[src/rtl/age_ordered_rs_pkg.sv]
// Shared configuration for the age-ordered reservation station:
// default tag/opcode widths and the opcode encodings.
package age_ordered_rs_pkg;

  localparam int ROB_LOG_DEF = 4;
  localparam int OP_LOG_DEF  = 6;
  localparam int XLEN        = 32;

  typedef enum logic [OP_LOG_DEF-1:0] {
    OP_ADD  = 6'h00,
    OP_SUB  = 6'h01,
    OP_AND  = 6'h02,
    OP_OR   = 6'h03,
    OP_XOR  = 6'h04,
    OP_SLL  = 6'h05,
    OP_SRL  = 6'h06,
    OP_SRA  = 6'h07,
    OP_SLT  = 6'h08,
    OP_SLTU = 6'h09,
    OP_LUI  = 6'h0a,
    OP_AUI  = 6'h0b,
    OP_BR   = 6'h10,
    OP_JAL  = 6'h11,
    OP_JALR = 6'h12,
    OP_LD   = 6'h20,
    OP_ST   = 6'h21
  } op_e;

endpackage

[src/rtl/age_select.sv]
// Oldest-eligible picker: i_age[i][j] set means slot j is older than slot i.
// A slot wins when it is eligible and no eligible slot is older than it.
module age_select
  import age_ordered_rs_pkg::*;
#(
  parameter int DEPTH = 8
) (
  input  logic [DEPTH-1:0]            i_elig,
  input  logic [DEPTH-1:0][DEPTH-1:0] i_age,
  output logic [DEPTH-1:0]            o_grant
);

  always_comb begin
    o_grant = '0;
    for (int i = 0; i < DEPTH; i++) begin
      o_grant[i] = i_elig[i] & ~(|(i_age[i] & i_elig));
    end
  end

endmodule

[src/rtl/age_ordered_rs.sv]
// Reservation station with CDB wakeup, oldest-ready select via age matrix,
// and a single registered dispatch stage with valid/ready handshake.
module age_ordered_rs
  import age_ordered_rs_pkg::*;
#(
  parameter int DEPTH   = 8,
  parameter int CDB_N   = 2,
  parameter int ROB_LOG = ROB_LOG_DEF,
  parameter int OP_LOG  = OP_LOG_DEF
) (
  input  logic                     clk,
  input  logic                     rst,
  input  logic                     rdy,
  input  logic                     flush,
  input  logic                     issue_valid,
  output logic                     issue_ready,
  input  logic [OP_LOG-1:0]        issue_op,
  input  logic [31:0]              issue_vj,
  input  logic [31:0]              issue_vk,
  input  logic                     issue_rj,
  input  logic                     issue_rk,
  input  logic [ROB_LOG-1:0]       issue_qj,
  input  logic [ROB_LOG-1:0]       issue_qk,
  input  logic [31:0]              issue_imm,
  input  logic [31:0]              issue_pc,
  input  logic [ROB_LOG-1:0]       issue_dest,
  input  logic [CDB_N-1:0]         cdb_valid,
  input  logic [CDB_N*ROB_LOG-1:0] cdb_tag,
  input  logic [CDB_N*32-1:0]      cdb_value,
  output logic                     fu_valid,
  input  logic                     fu_ready,
  output logic [OP_LOG-1:0]        fu_op,
  output logic [31:0]              fu_vj,
  output logic [31:0]              fu_vk,
  output logic [31:0]              fu_imm,
  output logic [31:0]              fu_pc,
  output logic [ROB_LOG-1:0]       fu_dest,
  output logic [$clog2(DEPTH):0]   count
);

  localparam int IW = $clog2(DEPTH);
  localparam int CW = $clog2(DEPTH) + 1;
  localparam logic [CW-1:0] FULL = CW'(DEPTH);

  typedef struct packed {
    logic [OP_LOG-1:0]  op;
    logic [31:0]        vj;
    logic [31:0]        vk;
    logic               rj;
    logic               rk;
    logic [ROB_LOG-1:0] qj;
    logic [ROB_LOG-1:0] qk;
    logic [31:0]        imm;
    logic [31:0]        pc;
    logic [ROB_LOG-1:0] dest;
  } ent_t;

  typedef struct packed {
    logic [OP_LOG-1:0]  op;
    logic [31:0]        vj;
    logic [31:0]        vk;
    logic [31:0]        imm;
    logic [31:0]        pc;
    logic [ROB_LOG-1:0] dest;
  } out_t;

  ent_t                       r_ent [DEPTH];
  logic [DEPTH-1:0]           r_busy;
  logic [DEPTH-1:0][DEPTH-1:0] r_age;
  logic [CW-1:0]              r_count;
  logic                       r_fu_valid;
  out_t                       r_fu;

  logic [32:0]      w_wj [DEPTH];
  logic [32:0]      w_wk [DEPTH];
  logic [32:0]      w_bj;
  logic [32:0]      w_bk;
  ent_t             w_new;
  ent_t             w_sel;
  logic [DEPTH-1:0] w_elig;
  logic [DEPTH-1:0] w_grant;
  logic [IW-1:0]    w_gnt_idx;
  logic [IW-1:0]    w_free_idx;
  logic             w_out_free;
  logic             w_disp;
  logic             w_iss;

  // {hit, value}; lowest channel index wins on multiple matches
  function automatic logic [32:0] f_cdb(
    input logic [ROB_LOG-1:0]       q,
    input logic [CDB_N-1:0]         v,
    input logic [CDB_N*ROB_LOG-1:0] t,
    input logic [CDB_N*32-1:0]      d
  );
    logic [32:0] r;
    r = '0;
    for (int c = CDB_N - 1; c >= 0; c--) begin
      if (v[c] && t[c*ROB_LOG +: ROB_LOG] == q)
        r = {1'b1, d[c*32 +: 32]};
    end
    return r;
  endfunction

  always_comb begin
    for (int i = 0; i < DEPTH; i++) begin
      w_wj[i] = f_cdb(r_ent[i].qj, cdb_valid, cdb_tag, cdb_value);
      w_wk[i] = f_cdb(r_ent[i].qk, cdb_valid, cdb_tag, cdb_value);
    end
  end

  assign w_bj = f_cdb(issue_qj, cdb_valid, cdb_tag, cdb_value);
  assign w_bk = f_cdb(issue_qk, cdb_valid, cdb_tag, cdb_value);

  always_comb begin
    w_new      = '0;
    w_new.op   = issue_op;
    w_new.qj   = issue_qj;
    w_new.qk   = issue_qk;
    w_new.imm  = issue_imm;
    w_new.pc   = issue_pc;
    w_new.dest = issue_dest;
    w_new.rj   = issue_rj | w_bj[32];
    w_new.rk   = issue_rk | w_bk[32];
    w_new.vj   = (!issue_rj && w_bj[32]) ? w_bj[31:0] : issue_vj;
    w_new.vk   = (!issue_rk && w_bk[32]) ? w_bk[31:0] : issue_vk;
  end

  always_comb begin
    w_free_idx = '0;
    for (int i = DEPTH - 1; i >= 0; i--) begin
      if (!r_busy[i]) w_free_idx = IW'(i);
    end
  end

  always_comb begin
    for (int i = 0; i < DEPTH; i++) begin
      w_elig[i] = r_busy[i] & r_ent[i].rj & r_ent[i].rk;
    end
  end

  age_select #(
    .DEPTH(DEPTH)
  ) u_age_select (
    .i_elig (w_elig),
    .i_age  (r_age),
    .o_grant(w_grant)
  );

  always_comb begin
    w_gnt_idx = '0;
    for (int i = 0; i < DEPTH; i++) begin
      if (w_grant[i]) w_gnt_idx = IW'(i);
    end
  end

  assign w_sel      = r_ent[w_gnt_idx];
  assign w_out_free = ~r_fu_valid | fu_ready;
  assign w_disp     = w_out_free & (|w_grant);
  assign w_iss      = issue_valid & issue_ready & ~flush;

  always_ff @(posedge clk) begin
    if (rst) begin
      r_busy     <= '0;
      r_count    <= '0;
      r_fu_valid <= 1'b0;
      r_fu       <= '0;
    end else if (rdy) begin
      if (flush) begin
        r_busy     <= '0;
        r_count    <= '0;
        r_fu_valid <= 1'b0;
      end else begin
        for (int i = 0; i < DEPTH; i++) begin
          if (r_busy[i] && !r_ent[i].rj && w_wj[i][32]) begin
            r_ent[i].rj <= 1'b1;
            r_ent[i].vj <= w_wj[i][31:0];
          end
          if (r_busy[i] && !r_ent[i].rk && w_wk[i][32]) begin
            r_ent[i].rk <= 1'b1;
            r_ent[i].vk <= w_wk[i][31:0];
          end
        end
        if (w_out_free) r_fu_valid <= |w_grant;
        if (w_disp) begin
          r_busy[w_gnt_idx] <= 1'b0;
          r_fu.op   <= w_sel.op;
          r_fu.vj   <= w_sel.vj;
          r_fu.vk   <= w_sel.vk;
          r_fu.imm  <= w_sel.imm;
          r_fu.pc   <= w_sel.pc;
          r_fu.dest <= w_sel.dest;
        end
        // new slot is younger than every occupant; clearing its column
        // erases stale ordering left by the slot's previous owner
        if (w_iss) begin
          r_busy[w_free_idx] <= 1'b1;
          r_ent[w_free_idx]  <= w_new;
          r_age[w_free_idx]  <= r_busy;
          for (int j = 0; j < DEPTH; j++) begin
            r_age[j][w_free_idx] <= 1'b0;
          end
        end
        r_count <= r_count + CW'(w_iss) - CW'(w_disp);
      end
    end
  end

  assign issue_ready = r_count < FULL;
  assign count       = r_count;
  assign fu_valid    = r_fu_valid;
  assign fu_op       = r_fu.op;
  assign fu_vj       = r_fu.vj;
  assign fu_vk       = r_fu.vk;
  assign fu_imm      = r_fu.imm;
  assign fu_pc       = r_fu.pc;
  assign fu_dest     = r_fu.dest;

endmodule

[config.mk]
export PLATFORM = asap7
export DESIGN_NAME = age_ordered_rs
export DESIGN_NICKNAME = d
export VERILOG_FILES = /design/src/rtl/age_ordered_rs_pkg.sv /design/src/rtl/age_select.sv /design/src/rtl/age_ordered_rs.sv
export SDC_FILE = /design/constraint.sdc
export NUM_CORES = 2
export LEC_CHECK = 0
export BUFFER_PORTS_ARGS = -buffer_cell BUFx2_ASAP7_75t_R
export CAP_MARGIN = 20
export CORE_MARGIN = 1
export CORE_UTILIZATION = 64
export CORNER = WC
export DETAILED_ROUTE_END_ITERATION = 10
export PLACE_DENSITY = 0.92
export SLEW_MARGIN = 20
export SYNTH_ARGS = -nofsm -noshare
export SYNTH_HDL_FRONTEND = slang
export SYNTH_SLANG_ARGS = --single-unit
[constraint.sdc]
# times in ps, capacitances in fF
create_clock -name clk -period 970 [get_ports clk]
set_input_delay 194 -clock clk [delete_from_list [all_inputs] [get_ports clk]]
set_output_delay 194 -clock clk [all_outputs]
set_load 0.5 [all_outputs]
; Word-level counts from Yosys, hierarchy flattened
; Memories as Yosys holds them, arrays and structs flattened. A register that Yosys moved wholly into a read port is not among the register bits.
; Cells that the tools add are included.
[totals]
in_bits = 228
mem_bits_rw = 1184
memories = 1
reg_bits = 77
out_inout_bits = 144
[mem_list]
columns = name, words, width, rd, rd_ports_with_merged_regs, wr, line_no
row1 = r_ent, 8, 148, 9, 1, 9, age_ordered_rs.sv:67  ; ent_t r_ent [DEPTH];
[op_classes]
n_bitwise = 61
n_eq_ne = 36
mux = 154
addsub = 2
n_reduce_logical = 103
magnitude_cmp = 5
[op_table]
columns = operator, n
row1 = 33-bit two-way mux, 36
row2 = 4-bit equality test, 36
row3 = 8-bit AND, 17
row4 = 1-bit two-way mux, 90
row5 = 1-bit logical AND, 72
row6 = 8-bit OR reduction, 9
row7 = 64-bit bitwise mux, 1
row8 = 32-bit two-way mux, 2
row9 = 8-bit two-way mux, 7
row10 = 3-bit two-way mux, 14
row11 = 1-bit AND, 27
row12 = 8-bit demux with 3-bit select, 1
row13 = 1-bit logical NOT, 18
row14 = 8-bit NOT, 2
row15 = 1-bit NOT, 11
row16 = "3-bit by 4-bit < comparator with 1-bit output, second input constant", 2
row17 = 8-bit OR, 1
row18 = 1-bit demux with 3-bit select, 2
row19 = "3-bit by 1-bit >= comparator with 1-bit output, second input constant", 2
row20 = 4-bit by 1-bit adder with 4-bit output, 1
row21 = "4-bit < comparator, second input constant", 1
row22 = 4-bit two-way mux, 1
row23 = 4-bit AND reduction, 1
row24 = 4-bit by 1-bit subtractor with 4-bit output, 1
row25 = other kinds (4), 6

; Longest topological paths before layout
; An unclocked memory read counts as a cell.
[depth]
depth_word = 27
mapped_depth = 13
ltp_nobuf = 11

; Cells and area by module
; Synthesis repeated with hierarchy kept, for this count alone.
[hier_totals]
hier_cells = 8696
area_unflattened_um2 = 1089.899
[by_module_without_submodules]
columns = module, cells_each, seq_area_each_um2, area_per_inst_um2, instances
row1 = age_ordered_rs, 8640, 407.948, 1083.527, 1
row2 = age_select, 56, 0.000, 6.371, 1

; Worst setup path after synthesis
; Ideal clock, no wire load.
[synth_path]
path_type = reg-to-reg
startpoint = reg r_busy[3]
endpoint = reg r_count[2], in the netlist count[2]
n_path_buf = 1
setup_time_ps = 28.6
setup_slack_ps = 302.1
path_stages_with_launch = 13
t_arrival_ps = 639.3
synth_period_minus_slack_ps = 667.9
cell_sequence = DFFHQNx1 > BUFx3 > OR4x1 > AND5x1 > AO22x2 > OR5x1 > AND2x4 > XNOR2x2 > AND2x2 > FAx1 > XOR2x2 > AO21x1 > OA21x2
[synth_via]
elab_chain_cells = 10
elab_cells_between_ends = 38
cone_classes = add/sub: 1 / mux: 1 / bitwise: 27 / reduce/logical: 9
[synth_lines]
columns = element, line_no
row1 = from (decl), age_ordered_rs.sv:68  ; logic [DEPTH-1:0] r_busy;
row2 = from (signal assigned), age_ordered_rs.sv:163  ; r_busy <= '0;
row3 = from (signal assigned), age_ordered_rs.sv:169  ; r_busy <= '0;
row4 = "from (signal, indexed assignment)", age_ordered_rs.sv:185  ; r_busy[w_gnt_idx] <= 1'b0;
row5 = 1-bit AND (*) (2 in a row), age_ordered_rs.sv:137  ; w_elig[i] = r_busy[i] & r_ent[i].rj & r_ent[i].rk;
row6 = 8-bit AND, age_select.sv:16  ; o_grant[i] = i_elig[i] & ~(|(i_age[i] & i_elig));
row7 = 8-bit OR reduction, age_select.sv:16
row8 = 1-bit NOT, age_select.sv:16
row9 = 1-bit AND, age_select.sv:16
row10 = 8-bit OR reduction (*), age_ordered_rs.sv:158  ; assign w_disp = w_out_free & (|w_grant);
row11 = 1-bit AND (*), age_ordered_rs.sv:158
row12 = 4-bit by 1-bit subtractor with 4-bit output (*), age_ordered_rs.sv:203  ; r_count <= r_count + CW'(w_iss) - CW'(w_disp);
row13 = 4-bit two-way mux (*), age_ordered_rs.sv:168  ; if (flush) begin
row14 = to (signal assigned), age_ordered_rs.sv:203
row15 = to (decl), age_ordered_rs.sv:70  ; logic [CW-1:0] r_count;
; Mark *: on every way between the ends. The rest lies on a longest branch, timed or not.
; A chain may end at the register's enable or synchronous reset.

; Worst setup path after layout
[layout_path]
startpoint = reg r_busy[2]
endpoint = reg r_fu (netlist bit fu_vk[6])
[layout_via]
elab_chain_cells = 13
elab_cells_between_ends = 44
cone_classes = mux: 7 / bitwise: 27 / reduce/logical: 10
[layout_lines]
columns = element, line_no
row1 = 1-bit AND (*) (2 in a row), age_ordered_rs.sv:137
row2 = 8-bit AND, age_select.sv:16
row3 = 8-bit OR reduction, age_select.sv:16
row4 = 1-bit NOT, age_select.sv:16
row5 = 1-bit AND, age_select.sv:16
row6 = 1-bit two-way mux, age_ordered_rs.sv:152  ; if (w_grant[i]) w_gnt_idx = IW'(i);
row7 = 3-bit two-way mux (6 in a row), age_ordered_rs.sv:152
row8 = to (decl), age_ordered_rs.sv:72  ; out_t r_fu;
; Marked as above.

==> reports/results.tsv <==
metric	value	unit
synth-xor-area-share	2.06	%
syn_area_per_cell	0.128	um2
synth-adder-area-share	0.0182	%
report.final.hold_viol_count	0	
ant_nets	0	
post-route-util	65.7	%
grt_pass1_vias	78900	
grt_overflow	0	
fill_cells	7450	
synthDistinctLibCells	37	
via_per_inst	10.1	
layout_commonest_cell	DFFHQNx1	
synth_comb_area_leader	compound AO/OA/AOI/OAI gates	
drc_errors	0	
synth-seq-cells	1399	
grt_max_degree	109	
period_minus_slack	862	ps
diodes	0	
multi_input_area	578	um2
cts.sinks	1399	
worst_slew_pin_slew	337	ps
clk_latency	172	ps
cts_setup_buffers	0	
clock.fmax	1160	MHz
cts.path.max_buffers	3	
synth_area_leaders	DFFHQNx1 36%, AO22x1 7.0%, AO21x1 6.7%	
num_rows	154	
drv_cap	0	
dr.pass1.iters	6	
grt.total_usage	19.2	%
crit_chain	OR4x1, AND5x1, AND2x2, OR4x1, AOI21x1, BUFx3, BUFx2, OR3x1, AND4x1, AO221x2	
htreeDepth	3	
synth_top_area_share	36.4	%
hold_class	primary input to flop	
crit_fanout	39	
path_buf_inv	2	
dp_hpwl	18.7	mm
drt_iter0_drc	3543	
required	1097	ps
crit_top_cell	OR4x1	
wl_per_cell	3.66	um
synth_top_area_cell	DFFHQNx1	
slew_violations	29	
end_kind	flop	
netlist_instances	8728	
setup_tns	0	ps
netlist_area	1120	um2
cellLeakagePower	15800	nW
layout_common_cells	1398 x DFFHQNx1, 1297 x INVx1, 855 x AO21x1, 594 x AO22x1, 557 x OR3x1	
slowest_stage	DFFHQNx3	
coreArea	1740	um2
synth_nets	8957	
clk_pin_slew	27	ps
gp_congestion	0.636	
port_buffers	371	
synthSimpleGateAreaFrac	16.0	%
dieArea	1920	um2
violations	max-slew violations	
reg2reg_slack	108	ps
ys_seq_area_share	36.4	%
cp-start-kind	flop	
run_status	complete, but fails checks	
finalClockSkew	27.7	ps
rsz0062_at_grt	no	
finalWirelength	32.5	mm
ys_warn_count	1	
synthArstFlopShare	0	%
layout-drive-gt1-share	27.4	%
vdd_drop_max	1.65	mV
clockRootBuffer	BUFx8	
cts_inserted_buffers	78	
synth_compound_area_share	33.6	%
slew_headroom	-5.30	%
register_area	408	um2
crit_family	simple AND/OR/NAND/NOR gates	
synthFlopType	DFFHQNx1	
setup_viol	0	
die_x	43.8	um
criticalPathCategory	flop to flop	
fin_crit_sh	88.8	%
max_stage_delay	167	ps
cts.repair.resized	0	
io_pins	372	
layout.nets	8653	
hold_buffers	0	
powerDensity	2420	nW/um2
grt_pass1_wl	46.1	mm
die_h	43.8	um
area_growth	1.87	%
start_util	64.5	%
cts_tree	done	
vias	89700	
cp.arrival	989	ps
[report_power, final]
part	internal (mW)	switching, mW
clock	0.529	0.503
combinational	0.133	0.133
sequential	1.42	0.0190
[cells in the mapped netlist, types with 42 or more instances]
cell      number
AO221x1      504
OA22x2        64
NOR2x1       123
OR3x1        557
AND4x1       150
XOR2x2       135
OR4x1         57
BUFx3         86
OA21x2       151
AND3x1       467
AO211x2      276
NAND2x1       42
DFFHQNx1    1399
AO21x1       857
INVx1       1298
AO22x1       594
AO221x2       50
AND2x2       526
OA211x2      382
BUFx2        823
[state kept, by name (all words and copies together), names as in the netlist, 6 cells and up]
register	count
fu_imm	32
fu_op	6
fu_pc	32
fu_vj	32
fu_vk	32
r_age	64
r_busy	8
r_ent	1184
[layer usage]
metal | wire, um | up-vias | part of all wire (%) | GRT usage [%]
M7 | 85 | - | 0.26 | 0.407
M6 | 155 | 40 | 0.48 | 0.219
M5 | 2340 | 185 | 7.2 | 8.18
M4 | 6640 | 1910 | 20 | 6.89
M3 | 15500 | 11500 | 48 | 40.1
M2 | 7740 | 45800 | 24 | 38.6
M1 | - | 30300 | - | -
[path summary, 6_finish.rpt]
check / start / end / cells after the start
max: r_busy[2] / fu_vk[6] / 10
min: issue_imm[7] / r_ent[1][43] / 2
max reg2reg: r_busy[2] / fu_vk[6] / 10
min reg2reg: r_age[33] / r_age[33] / 1
[area by class of cell]
type | instances | share of cell area, %
Sequential cell | 1399 | 35.8
Tap cell | 386 | 0.987
Clock inverter | 22 | 0.380
Multi-Input combinational cell | 5076 | 50.7
Inverter | 1299 | 4.99
Clock buffer | 120 | 2.67
Timing Repair Buffer | 570 | 4.47
[logic make-up after synthesis]
group	after synthesis
AOI/OAI and AO/OA	2947
xor gates and xnor gates	144
and+or+nand+nor	1984
buffers and inverters	2253
adders and majority gates	1
DFF	1399
[per-stage QoR]
step	area [um2]	total power, mW	setup slack [ps]	std cells	hold slack, ps
6_report	1140	2.75	108	8872	76.3
2_1_floorplan	1120	1.71	302	8728	73.7
4_1_cts	1130	2.73	134	8850	64.2
5_1_grt	1140	2.79	106	8872	64.7
3_5_place_dp	1100	1.76	140	8708	76.2
3_3_place_gp	1100	1.75	147	8708	76.0
(Power assumes the default switching activity.)
